$ cat src/rtl/panel_arbiter_if.sv
// ---------------------------------------------------------------------------
// panel_arbiter_if
// Groups the request, pattern and status signals of the panel arbiter.
//   req_i    [2:0]  per-requester panel requests (0 student, 1 HPS, 2 heartbeat)
//   led_i    [23:0] requester LED patterns, requester k on bits [8k+7:8k]
//   seg_i    [23:0] requester SEG patterns (active-low), same packing
//   grant_o  [2:0]  one-hot current owner, 0 when nobody owns the panel
//   led_o    [7:0]  arbitrated LED drive
//   seg_o    [7:0]  arbitrated SEG drive
//   busy_o          high whenever the arbiter is not idle
//   tick_o          one-cycle prescaler strobe
//   hb_o     [3:0]  one-hot rotating heartbeat
// The slave modport is the arbiter's view, the master modport the requesters'.
// ---------------------------------------------------------------------------
interface panel_arbiter_if;
   logic [2:0]  req_i;
   logic [23:0] led_i;
   logic [23:0] seg_i;
   logic [2:0]  grant_o;
   logic [7:0]  led_o;
   logic [7:0]  seg_o;
   logic        busy_o;
   logic        tick_o;
   logic [3:0]  hb_o;

   modport slave (
      input  req_i, led_i, seg_i,
      output grant_o, led_o, seg_o, busy_o, tick_o, hb_o
   );

   modport master (
      output req_i, led_i, seg_i,
      input  grant_o, led_o, seg_o, busy_o, tick_o, hb_o
   );
endinterface

$ cat src/rtl/panel_arbiter.sv
// ---------------------------------------------------------------------------
// panel_arbiter
// Shares one LED/7-segment panel between three requesters with round-robin
// selection, a minimum hold time before preemption and a one-cycle blanking
// gap on every hand-over.
//   fpga_clk_50   single clock, all state changes on its rising edge
//   fpga_rst_n    synchronous active-low reset
//   bus           panel_arbiter_if.slave (requests, patterns, grant, status)
// Parameters:
//   TICK_DIV      tick period in clock cycles (>= 2)
//   HOLD_TICKS    ticks an owner keeps the panel before it can be preempted
// ---------------------------------------------------------------------------
module panel_arbiter #(
   parameter int TICK_DIV   = 50000000,
   parameter int HOLD_TICKS = 2
) (
   input  logic            fpga_clk_50,
   input  logic            fpga_rst_n,
   panel_arbiter_if.slave  bus
);

   localparam int               CNT_W    = (TICK_DIV > 1) ? $clog2(TICK_DIV) : 1;
   localparam logic [CNT_W-1:0] CNT_LAST = CNT_W'(TICK_DIV - 1);
   localparam logic [7:0]       HOLD_MAX = 8'(HOLD_TICKS);

   typedef enum logic [1:0] {
      IDLE   = 2'd0,
      OWN    = 2'd1,
      SWITCH = 2'd2
   } state_t;

   state_t           r_state;
   state_t           w_nextState;
   logic [1:0]       r_owner;
   logic [1:0]       w_nextOwner;
   logic [CNT_W-1:0] r_cnt;
   logic [7:0]       r_holdCnt;
   logic [3:0]       r_hb;
   logic [7:0]       r_led;
   logic [7:0]       r_seg;
   logic             r_armed;
   logic             w_tick;
   logic             w_ownReq;
   logic [7:0]       w_ownLed;
   logic [7:0]       w_ownSeg;
   logic [2:0]       w_others;
   logic [1:0]       w_pick;

   // Round-robin search starting just after the last owner and wrapping
   // back to the last owner itself as the final candidate.
   function automatic logic [1:0] rrPick(input logic [1:0] last, input logic [2:0] req);
      logic [1:0] c1;
      logic [1:0] c2;
      c1 = (last == 2'd2) ? 2'd0 : last + 2'd1;
      c2 = (c1 == 2'd2) ? 2'd0 : c1 + 2'd1;
      if (req[c1])
         return c1;
      else if (req[c2])
         return c2;
      else
         return last;
   endfunction

   assign w_tick   = (r_cnt == CNT_LAST);
   assign w_others = bus.req_i & ~(3'b001 << r_owner);
   assign w_pick   = rrPick(r_owner, bus.req_i);

   // Select the current owner's request bit and panel patterns.
   always_comb begin
      w_ownReq = 1'b0;
      w_ownLed = 8'h00;
      w_ownSeg = 8'hFF;
      case (r_owner)
         2'd0: begin
            w_ownReq = bus.req_i[0];
            w_ownLed = bus.led_i[7:0];
            w_ownSeg = bus.seg_i[7:0];
         end
         2'd1: begin
            w_ownReq = bus.req_i[1];
            w_ownLed = bus.led_i[15:8];
            w_ownSeg = bus.seg_i[15:8];
         end
         2'd2: begin
            w_ownReq = bus.req_i[2];
            w_ownLed = bus.led_i[23:16];
            w_ownSeg = bus.seg_i[23:16];
         end
         default: begin
            w_ownReq = 1'b0;
         end
      endcase
   end

   // Next-state logic. IDLE waits one cycle after reset release (r_armed)
   // so that no grant appears on the first edge after reset goes away.
   // The owner register keeps the previous owner through SWITCH, which is
   // what the round-robin pick needs.
   always_comb begin
      w_nextState = r_state;
      w_nextOwner = r_owner;
      case (r_state)
         IDLE: begin
            if (r_armed && (|bus.req_i)) begin
               w_nextState = OWN;
               w_nextOwner = w_pick;
            end
         end
         OWN: begin
            if (!w_ownReq ||
                ((r_holdCnt == HOLD_MAX) && w_tick && (|w_others))) begin
               w_nextState = SWITCH;
            end
         end
         SWITCH: begin
            if (|bus.req_i) begin
               w_nextState = OWN;
               w_nextOwner = w_pick;
            end else begin
               w_nextState = IDLE;
            end
         end
         default: begin
            w_nextState = IDLE;
         end
      endcase
   end

   // State, prescaler, heartbeat, hold counter and registered panel drive.
   // hold_cnt is cleared whenever not in OWN, so every OWN entry starts at 0.
   always_ff @(posedge fpga_clk_50) begin
      if (!fpga_rst_n) begin
         r_state   <= IDLE;
         r_owner   <= 2'd2;
         r_cnt     <= '0;
         r_holdCnt <= 8'd0;
         r_hb      <= 4'b0001;
         r_led     <= 8'h00;
         r_seg     <= 8'hFF;
         r_armed   <= 1'b0;
      end else begin
         r_state <= w_nextState;
         r_owner <= w_nextOwner;
         r_armed <= 1'b1;
         r_cnt   <= w_tick ? '0 : r_cnt + 1'b1;
         if (w_tick)
            r_hb <= {r_hb[2:0], r_hb[3]};
         if (r_state != OWN)
            r_holdCnt <= 8'd0;
         else if (w_tick && (r_holdCnt != HOLD_MAX))
            r_holdCnt <= r_holdCnt + 8'd1;
         if (r_state == OWN) begin
            r_led <= w_ownLed;
            r_seg <= w_ownSeg;
         end else begin
            r_led <= 8'h00;
            r_seg <= 8'hFF;
         end
      end
   end

   assign bus.grant_o = (r_state == OWN) ? (3'b001 << r_owner) : 3'b000;
   assign bus.busy_o  = (r_state != IDLE);
   assign bus.tick_o  = w_tick;
   assign bus.hb_o    = r_hb;
   assign bus.led_o   = r_led;
   assign bus.seg_o   = r_seg;

endmodule
$ cat src/flat_wrapper.sv
// flat-port wrapper written by rule: the top's interface ports become plain ports
module panel_arbiter_flat 
#(
   parameter int TICK_DIV   = 50000000,
   parameter int HOLD_TICKS = 2
)
  (fpga_clk_50, fpga_rst_n, bus_req_i, bus_led_i, bus_seg_i, bus_grant_o, bus_led_o, bus_seg_o, bus_busy_o, bus_tick_o, bus_hb_o);
  panel_arbiter_if bus_i ();
  input  logic fpga_clk_50;
  input  logic fpga_rst_n;
  input wire logic [$bits(bus_i.req_i)-1:0] bus_req_i;
  input wire logic [$bits(bus_i.led_i)-1:0] bus_led_i;
  input wire logic [$bits(bus_i.seg_i)-1:0] bus_seg_i;
  output wire logic [$bits(bus_i.grant_o)-1:0] bus_grant_o;
  output wire logic [$bits(bus_i.led_o)-1:0] bus_led_o;
  output wire logic [$bits(bus_i.seg_o)-1:0] bus_seg_o;
  output wire logic [$bits(bus_i.busy_o)-1:0] bus_busy_o;
  output wire logic [$bits(bus_i.tick_o)-1:0] bus_tick_o;
  output wire logic [$bits(bus_i.hb_o)-1:0] bus_hb_o;
  assign bus_i.req_i = bus_req_i;
  assign bus_i.led_i = bus_led_i;
  assign bus_i.seg_i = bus_seg_i;
  assign bus_grant_o = bus_i.grant_o;
  assign bus_led_o = bus_i.led_o;
  assign bus_seg_o = bus_i.seg_o;
  assign bus_busy_o = bus_i.busy_o;
  assign bus_tick_o = bus_i.tick_o;
  assign bus_hb_o = bus_i.hb_o;
  panel_arbiter #(.TICK_DIV(TICK_DIV), .HOLD_TICKS(HOLD_TICKS)) u_core (.fpga_clk_50(fpga_clk_50), .fpga_rst_n(fpga_rst_n), .bus(bus_i));
endmodule
$ cat config.mk
export PLATFORM = ihp-sg13g2
export DESIGN_NAME = panel_arbiter_flat
export DESIGN_NICKNAME = d
export VERILOG_FILES = /design/src/rtl/panel_arbiter_if.sv /design/src/rtl/panel_arbiter.sv /design/src/flat_wrapper.sv
export SDC_FILE = /design/constraint.sdc
export NUM_CORES = 1
export LEC_CHECK = 0
export BUFFER_PORTS_ARGS = -buffer_cell sg13g2_buf_4
export CORE_MARGIN = 20
export CORE_UTILIZATION = 58
export DETAILED_ROUTE_END_ITERATION = 7
export PLACE_DENSITY = 0.87
export SYNTH_ARGS = -nofsm -noshare
export SYNTH_HDL_FRONTEND = slang
export SYNTH_SLANG_ARGS = --single-unit
$ cat constraint.sdc
create_clock -name fpga_clk_50 -period 3.1 [get_ports fpga_clk_50]
set_input_delay 0 -clock fpga_clk_50 [delete_from_list [all_inputs] [get_ports fpga_clk_50]]
set_output_delay 0 -clock fpga_clk_50 [all_outputs]
set_load 0.02 [all_outputs]
==> flow_summary.yaml, run 1 <==
critical_path:
  worst-setup-path-type: "flip-flop to primary output"
  critPathArrivalTime_ns: 1.87
  critPathBufInv: 2
  crit_path_end_kind: "primary output"
  reg2reg_depth: 6
  slowest_stage: "nand4_1"
  cp_cell_sequence: "nand4_1, nor4_2, nand3_1, inv_2, buf_4"
  max_stage_delay_ns: 0.41
  r2r_slack_ns: 1.29
  cp-start-kind: "flip-flop"
  cp_max_fo: 8
  critPathTopFamily: "simple AND/OR/NAND/NOR gates"
  worstPathRequired_ns: 3.10
  r2r_end: "u_core.r_holdCnt[6]"
  r2r_start: "u_core.r_cnt[0]"
timing:
  setup_viol: 0
  fmax_ghz: 0.5352
  tns_ns: 0
  slew_headroom_pct: 81.89
  rsz0062_at_grt: "no"
  fin_skew_ns: 0.005486
  worst_slew_pin_slew_ns: 0.4540
  slew_viol_final: 0
  setup_ws_ns: 1.232
  fin_crit_sh_pct: 60.27
  holdWs_ns: 0.01722
  min_period_ns: 1.868
  drv_fanout: 1
  finalHoldViolCount: 0
routing:
  routedWlPerCell_um: 24.77
  top_layer: "Metal4"
  antenna_left: 0
  wl_metal3_um: 4177
  wl_metal4_um: 478
  via_count: 2812
  vias_per_cell: 5.460
  drt-metal2-wl_um: 8099
  drt-initial-drc-count: 221
  first_pass_iters: 4
  remaining_drc_errors: 0
  wl_um: 12760
clocking:
  cts_max_level: 4
  clockRootBuffer: "buf_4"
  path_clk_slew_ns: 0.03
  clockBufferDepth: 2
  cts.repair.resized: 0
  cts_num_sinks: 59
  cts_setup_buffers: 0
  clkLatencyLatePin_ns: 0.33
  cts_made_buffers: 17
  cts_tree: "done"
final_layout:
  seq_area_mm2: 0.002890
  final_cell_mix: "78 x buf_4, 65 x nor2_1, 59 x dfrbpq_1, 59 x tiehi, 34 x dlygate4sd3_1"
  finish.utilization_pct: 87.66
  fill_cells: 271
  final_nets: 565
  n_antenna_cell: 0
  layout_commonest_cell: "buf_4"
  fin_area_mm2: 0.008032
  instances_no_fill: 515
  drive_above_1_share_pct: 19.42
  multi_input_comb_area_mm2: 0.002455
  syn_to_final_growth_pct: 45.91
outcome:
  failed_checks: "fanout limit"
  status: "finished with violations"
hold_path:
  hp-start: "bus_seg_i[5]"
  whs_path_depth: 4
  holdCritPathClass: "primary input to flip-flop"
  hold_end: "u_core.bus.seg_o[5]"
floorplanning:
  core.rowCount: 25
  tap_cells: 0
  ios: 78
  die_y_um: 137.4
  die_x_um: 137.4
  die-area_mm2: 0.01888
  initial_utilization_pct: 60.08
  coreArea_mm2: 0.009163
global_routing:
  track_usage_pct: 9.576
  antenna_found_initial: 0
  grt_max_degree: 17
  gr-total-overflow: 0
  grt_pass1_wl_um: 19980
  grt_pass1_vias: 2921
place:
  placed_area_mm2: 0.007058
  port_buffers: 77
  dp_hpwl_um: 8887
  dp_cells: 459
  place.gp.congestion: 0.5377
  pre_cts_slack_ns: 1.402
flow_run:
  max_cap_viol_count: 0
power:
  powerDensity_mw_per_mm2: 232.3
  total_power_mw: 1.866
  ir_drop_uv: 1837
  p_leak_nw: 146.4
synth:
  yosysWarningCount: 1
  ys_ff_latch: 59
  postSynthCellCount: 321
  ys_seq_area_share_pct: 52.51
  yosysUniqueCellTypes: 30
  syn_area_mm2: 0.005505
  syn_area_per_cell_um2: 17.15
power by group:
group	switching (mW)	internal, mW	total, mW
combinational	0.0932	0.120	0.213
clock	0.215	0.392	0.607
sequential	0.00820	1.04	1.05
total	0.316	1.55	1.87
synth_stat cells:
| master | count | area [um2] |
|---|---|---|
| a21o_1 | 2 | 25.40 |
| a21oi_1 | 12 | 108.9 |
| a221oi_1 | 2 | 29.03 |
| a22oi_1 | 9 | 97.64 |
| and2_1 | 6 | 54.43 |
| and3_1 | 2 | 25.40 |
| and4_1 | 2 | 29.03 |
| buf_1 | 9 | 65.32 |
| buf_2 | 4 | 36.29 |
| dfrbpq_1 | 59 | 2890 |
| inv_1 | 8 | 43.55 |
| inv_2 | 1 | 7.258 |
| mux2_1 | 17 | 308.4 |
| nand2_1 | 23 | 166.9 |
| nand2b_1 | 3 | 27.22 |
| nand3_1 | 19 | 172.4 |
| nand3b_1 | 2 | 25.40 |
| nand4_1 | 9 | 97.98 |
| nor2_1 | 65 | 471.7 |
| nor2b_1 | 2 | 18.14 |
| nor3_1 | 6 | 54.43 |
| nor3_2 | 2 | 32.66 |
| nor4_1 | 3 | 32.66 |
| nor4_2 | 3 | 65.32 |
| o21ai_1 | 17 | 154.2 |
| or2_1 | 3 | 27.22 |
| or3_1 | 3 | 38.10 |
| tiehi | 1 | 7.258 |
| xnor2_1 | 7 | 101.6 |
| xor2_1 | 20 | 290.3 |
layer usage:
| layer | track usage (%) | vias up |
|---|---|---|
| Metal1 | - | 1472 |
| Metal2 | 29.11 | 1243 |
| Metal3 | 11.41 | 97 |
| Metal4 | 0.1471 | 0 |
| Metal5 | 0 | - |
worst max path at each step:
stage                    startpoint             endpoint  slack, ns  cells after the start
finish              u_core.r_cnt[0]           bus_tick_o       1.23                      5
global route        u_core.r_cnt[0]           bus_tick_o       1.08                      5
CTS                 u_core.r_cnt[0]           bus_tick_o       1.25                      5
detailed placement  u_core.r_cnt[0]  u_core.r_holdCnt[7]       1.40                      6
global placement    u_core.r_cnt[0]  u_core.r_holdCnt[6]       1.53                      6
floorplan           u_core.r_cnt[0]    u_core.r_state[0]       1.85                      7
repair_timing:
action / CTS / global route
hold buffers: 34 / 0
hold endpoints to repair: 22 / 0
setup endpoints to repair: 0 / 0
sequential cells by signal (all words and copies together) (netlist names):
signal,cells
u_core.r_cnt,26
u_core.bus.led_o,8
u_core.bus.seg_o,8
u_core.r_holdCnt,8
u_core.bus.hb_o,4
u_core.r_owner,2
u_core.r_state,2
u_core.r_armed,1
cell families after synthesis:
family,after synthesis,share of synthesized area (%)
buffers and inverters,22,2.769
XOR/XNOR,27,7.120
multiplexers,17,5.604
other,1,0.1318
AND/OR/NAND/NOR,153,24.33
flip-flops,59,52.51
AO/OA/AOI/OAI,42,7.542
area by class of cell:
class / instances / share of cell area, %
clock buffer: 17 / 4.879
clock inverter: 5 / 0.3388
inverter: 9 / 0.6325
multi-input combinational: 239 / 30.56
sequential: 59 / 35.98
tie: 59 / 5.331
timing repair buffer: 127 / 22.27
tightest hold or removal path, delay by kind of cell:
family | cells | cell delay, ns
multiplexers | 1 | 0.11
AO/OA/AOI/OAI | 1 | 0.07
buffers and inverters | 1 | 0.06
AND/OR/NAND/NOR | 1 | 0.06
(Power assumes the default switching activity.)
==> run 2, diff against run 1 <==
--- a/config.mk
+++ b/config.mk
@@ -7,9 +7,9 @@
 export LEC_CHECK = 0
 export BUFFER_PORTS_ARGS = -buffer_cell sg13g2_buf_4
 export CORE_MARGIN = 20
-export CORE_UTILIZATION = 58
+export CORE_UTILIZATION = 54
 export DETAILED_ROUTE_END_ITERATION = 7
-export PLACE_DENSITY = 0.87
+export PLACE_DENSITY = 0.81
 export SYNTH_ARGS = -nofsm -noshare
 export SYNTH_HDL_FRONTEND = slang
 export SYNTH_SLANG_ARGS = --single-unit
==> constraint.sdc (replaced) <==
create_clock -name fpga_clk_50 -period 1.9 [get_ports fpga_clk_50]
set_input_delay 0 -clock fpga_clk_50 [delete_from_list [all_inputs] [get_ports fpga_clk_50]]
set_output_delay 0 -clock fpga_clk_50 [all_outputs]
set_load 0.02 [all_outputs]
==> run 2 against run 1 <==
Compared with the run above:
- the flow still finishes with violations (fanout limit)
- via count is 1.4% lower
- total power is 63% higher
- clock-buffer cell count did not move
- first-iteration DRC count fell by 10%
- final cell count is 0.39% higher
- utilization shrank 6.4 points
- clock power rose by 64%
- largest cell class unchanged
==> flow_summary.yaml, run 2 (same netlist as run 1, synthesis figures left out) <==
timing:
  setup_viol: 0
  setup_ws_ns: 0.2771
  fmax_ghz: 0.6162
  fin_skew_ns: 0.004638
  holdWs_ns: 0.01079
  drv_fanout: 1
  rsz0062_at_grt: "no"
  slew_viol_final: 0
  tns_ns: 0
  min_period_ns: 1.623
  fin_crit_sh_pct: 85.42
  worst_slew_pin_slew_ns: 0.3846
  finalHoldViolCount: 0
  slew_headroom_pct: 84.66
place:
  dp_hpwl_um: 8598
  port_buffers: 77
  placed_area_mm2: 0.007074
  dp_cells: 461
  place.gp.congestion: 0.5366
  pre_cts_slack_ns: 0.4388
final_layout:
  drive_above_1_share_pct: 19.54
  n_antenna_cell: 0
  largest_reg_flops: 26
  layout_commonest_cell: "buf_4"
  syn_to_final_growth_pct: 46.21
  final_cell_mix: "78 x buf_4, 65 x nor2_1, 59 x dfrbpq_1, 59 x tiehi, 34 x dlygate4sd3_1"
  fin_area_mm2: 0.008049
  instances_no_fill: 517
  top_register: "u_core.r_cnt"
  final_nets: 567
critical_path:
  critPathTopFamily: "buffers and inverters"
  max_stage_delay_ns: 0.44
  worstPathRequired_ns: 2.10
  cp_cell_sequence: "buf_1, inv_1, nor2_1, a22oi_1, dlygate4sd3_1, nor2_1"
  slowest_stage: "dlygate4sd3_1"
  cp-start-kind: "flip-flop"
  critPathArrivalTime_ns: 1.83
  cpMostUsedCell: "nor2_1"
  worst-setup-path-type: "flip-flop to flip-flop"
  critPathBufInv: 3
  crit_path_end_kind: "flip-flop"
  cp_max_fo: 8
routing:
  wl_metal3_um: 3938
  antenna_left: 0
  first_pass_iters: 4
  drt-metal2-wl_um: 7183
  remaining_drc_errors: 0
  wl_um: 11520
  vias_per_cell: 5.364
  routedWlPerCell_um: 22.28
  drt-initial-drc-count: 199
  wl_metal4_um: 385
  via_count: 2773
outcome:
  status: "finished with violations"
  failed_checks: "fanout limit"
floorplanning:
  die-area_mm2: 0.01987
  initial_utilization_pct: 55.57
  die_y_um: 141.0
  die_x_um: 141.0
  core.rowCount: 26
  ios: 78
  tap_cells: 0
  coreArea_mm2: 0.009907
clocking:
  clockRootBuffer: "buf_4"
  cts_num_sinks: 59
  cts_tree: "done"
  cts_made_buffers: 17
  cts_max_level: 4
  cts_setup_buffers: 0
  path_clk_slew_ns: 0.03
  holdBufCountCts: 34
  clockBufferDepth: 2
  cts.repair.resized: 0
  clkLatencyLatePin_ns: 0.33
global_routing:
  grt_pass1_vias: 2781
  track_usage_pct: 8.254
  antenna_found_initial: 0
  gr-total-overflow: 0
  grt_pass1_wl_um: 17910
  grt_max_degree: 17
flow_run:
  max_cap_viol_count: 0
power:
  ir_drop_uv: 4457
  powerDensity_mw_per_mm2: 377.8
  p_leak_nw: 181.9
hold_path:
  holdCritPathClass: "primary input to flip-flop"
## run 2: cell types whose count changed in the layout (fill, tap and decap cells not counted), sizes merged
cell  before  now
buf      110  112
## run 2: worst register-to-register path, stage by stage, from the launching register on
cell and delay [ns]:
dfrbpq_1 0.23, buf_1 0.18, inv_1 0.12, nor2_1 0.30, a22oi_1 0.19, dlygate4sd3_1 0.44, nor2_1 0.05
## run 2: worst paths after layout
check,from,to,slack (ns),cells past startpoint
max reg2reg,u_core.r_owner[1],u_core.bus.led_o[7],0.28,6
min reg2reg,u_core.bus.hb_o[2],u_core.bus.hb_o[2],0.32,2
max,u_core.r_owner[1],u_core.bus.led_o[7],0.28,6
min,bus_seg_i[0],u_core.bus.seg_o[0],0.01,4
## run 2: cell type report
class / instances / area [um2]
Sequential cell: 59 / 2890
Tie cell: 59 / 428.2
Timing Repair Buffer: 129 / 1805
Inverter: 9 / 50.80
Multi-Input combinational cell: 239 / 2455
Fill cell: 386 / 1858
Clock inverter: 5 / 27.22
Clock buffer: 17 / 391.9
## run 2: power breakdown
group / internal, mW / switching [mW]
logic: 0.197 / 0.144
clock network: 0.640 / 0.355
registers: 1.69 / 0.0129
## run 2: through the flow
| step | power (mW) | util, % |
|---|---|---|
| after floorplan | 1.867 | - |
| after global placement | 1.983 | 71.41 |
| after detailed placement | 1.987 | 71.41 |
| after CTS | 3.049 | 81.25 |
| after global routing | 3.132 | 81.25 |
| final | 3.040 | 81.25 |
## run 2: routing by layer
layer	part of all wire, %	GRT usage, %	vias up
Metal5	0.087	0	-
Metal4	3.3	0.1669	4
Metal3	34	10.22	73
Metal2	62	24.55	1220
Metal1	-	-	1476
==> run 3, diff against run 2 <==
==> constraint.sdc (replaced) <==
create_clock -name fpga_clk_50 -period 1.5 [get_ports fpga_clk_50]
set_input_delay 0 -clock fpga_clk_50 [delete_from_list [all_inputs] [get_ports fpga_clk_50]]
set_output_delay 0 -clock fpga_clk_50 [all_outputs]
set_load 0.02 [all_outputs]
==> run 3 against run 2 <==
Compared with the run above:
- the run still ends with fanout limit unresolved
- wire length grew 4.6%
- first-iteration DRC count rose by 19%
- sequential share of layout area shrank 0.42 points
- total power rose by 27%
- combinational power is 30% higher
- register-to-register slack got worse by 0.18 ns
- sequential cell count did not move
- critical path type is now flip-flop to primary output
- critical endpoint is now bus_tick_o
- largest power group unchanged
- highest routed layer unchanged
==> flow_summary.yaml, run 3 (same netlist as run 1, synthesis figures left out) <==
global_routing:
  grt_pass1_vias: 2898
  gr-total-overflow: 0
  grt_pass1_wl_um: 19140
  antenna_found_initial: 0
  top_usage_layer: "Metal2"
  use_metal2_pct: 26.32
  grt_max_degree: 17
  use_metal3_pct: 10.93
  track_usage_pct: 8.803
  grtUsagemetal4_pct: 0
routing:
  wl_metal4_um: 400
  via_count: 2808
  vias_per_cell: 5.328
  drt-metal2-wl_um: 7405
  wl_um: 12040
  first_pass_iters: 4
  wl_metal3_um: 4226
  antenna_left: 0
  routedWlPerCell_um: 22.85
  drt-initial-drc-count: 237
  remaining_drc_errors: 0
final_layout:
  largest_reg_flops: 26
  top_register: "u_core.r_cnt"
  finish.utilization_pct: 82.20
  final_cell_mix: "79 x buf_4, 64 x nor2_1, 59 x dfrbpq_1, 59 x tiehi, 35 x dlygate4sd3_1"
  fill_cells: 369
  syn_to_final_growth_pct: 47.92
  final_nets: 577
  n_antenna_cell: 0
  drive_above_1_share_pct: 19.73
  layout_commonest_cell: "buf_4"
clocking:
  cts_made_buffers: 17
  clkLatencyLatePin_ns: 0.33
  cts_num_sinks: 59
  clockRootBuffer: "buf_4"
  cts_tree: "done"
  path_clk_slew_ns: 0.03
  clockBufferDepth: 2
  cts_max_level: 4
power:
  total_power_mw: 3.861
  ir_drop_uv: 4480
  p_leak_nw: 179.7
  powerDensity_mw_per_mm2: 474.2
critical_path:
  crit_path_end_kind: "primary output"
  critPathArrivalTime_ns: 1.41
  cp_max_fo: 5
  cp-start-kind: "flip-flop"
  worst-setup-path-type: "flip-flop to primary output"
  worstPathRequired_ns: 1.50
  max_stage_delay_ns: 0.23
  critPathTopFamily: "simple AND/OR/NAND/NOR gates"
  cp_cell_sequence: "nor4_1, and4_1, nand3_1, buf_1, inv_2, buf_4"
  critPathBufInv: 3
  slowest_stage: "and4_1"
timing:
  finalHoldViolCount: 0
  min_period_ns: 1.408
  fmax_ghz: 0.7104
  setup_viol: 0
  drv_fanout: 1
  fin_crit_sh_pct: 93.84
  fin_skew_ns: 0.003181
  slew_viol_final: 0
  worst_slew_pin_slew_ns: 0.3406
  slew_headroom_pct: 86.42
floorplanning:
  die_x_um: 141.0
  die-area_mm2: 0.01987
  initial_utilization_pct: 55.57
  coreArea_mm2: 0.009907
  tap_cells: 0
  core.rowCount: 26
  ios: 78
  die_y_um: 141.0
outcome:
  failed_checks: "fanout limit"
  status: "finished with violations"
place:
  port_buffers: 77
  dp_hpwl_um: 8766
  place.gp.congestion: 0.5376
hold_path:
  holdCritPathClass: "primary input to flip-flop"
flow_run:
  max_cap_viol_count: 0
-- run 3: through the flow --
step	setup slack, ns	setup TNS, ns	hold slack (ns)	std cells	instance area, um2
6_report	0.09236	0	0.01139	527	8143
3_5_place_dp	0.04028	0	0.1153	462	7082
3_3_place_gp	0.09030	0	0.1168	462	7082
4_1_cts	0.01133	0	0.0004892	521	8087
5_1_grt	-0.01588	-0.01912	0.007427	527	8143
2_1_floorplan	0.2543	0	0.03223	379	5926
-- run 3: report_power, final --
group	internal (mW)	switching, mW	total (mW)
clock network	0.812	0.447	1.26
logic	0.256	0.187	0.442
registers	2.14	0.0179	2.16
-- run 3: layer usage --
layer   vias to the layer above  part of all wire [%]
Metal4                        4                   3.3
Metal2                     1215                    61
Metal1                     1503                     -
Metal5                        -                 0.091
Metal3                       86                    35
-- run 3: cell type report --
type	instances	area (um2)	share of cell area, %
clock buffer	17	391.9	4.813
clock inverter	5	27.22	0.3342
inverter	9	50.80	0.6239
multi-input combinational	239	2459	30.19
sequential	59	2890	35.49
tie	59	428.2	5.258
timing repair buffer	139	1896	23.28
-- run 3: what timing repair did --
item	CTS	global route
hold buffers	35	0
setup endpoints to repair	1	38
gates resized for setup	0	3
setup buffers	2	6
endpoints found under the hold margin	23	0
pin swaps	1	3
-- run 3: worst paths after layout --
check,start,to,slack [ns],depth (start not counted)
worst max-delay path,u_core.r_cnt[9],bus_tick_o,0.09,6
worst min-delay path,bus_seg_i[6],u_core.bus.seg_o[6],0.01,4
worst max register to register,u_core.r_owner[0],u_core.bus.seg_o[5],0.10,5
worst min register to register,u_core.bus.hb_o[3],u_core.bus.hb_o[3],0.32,2
-- run 3: tightest hold or removal path, cell delays in order --
cell     delay, ns
buf_4         0.06
mux2_1        0.12
nor2_1        0.06
o21ai_1       0.07
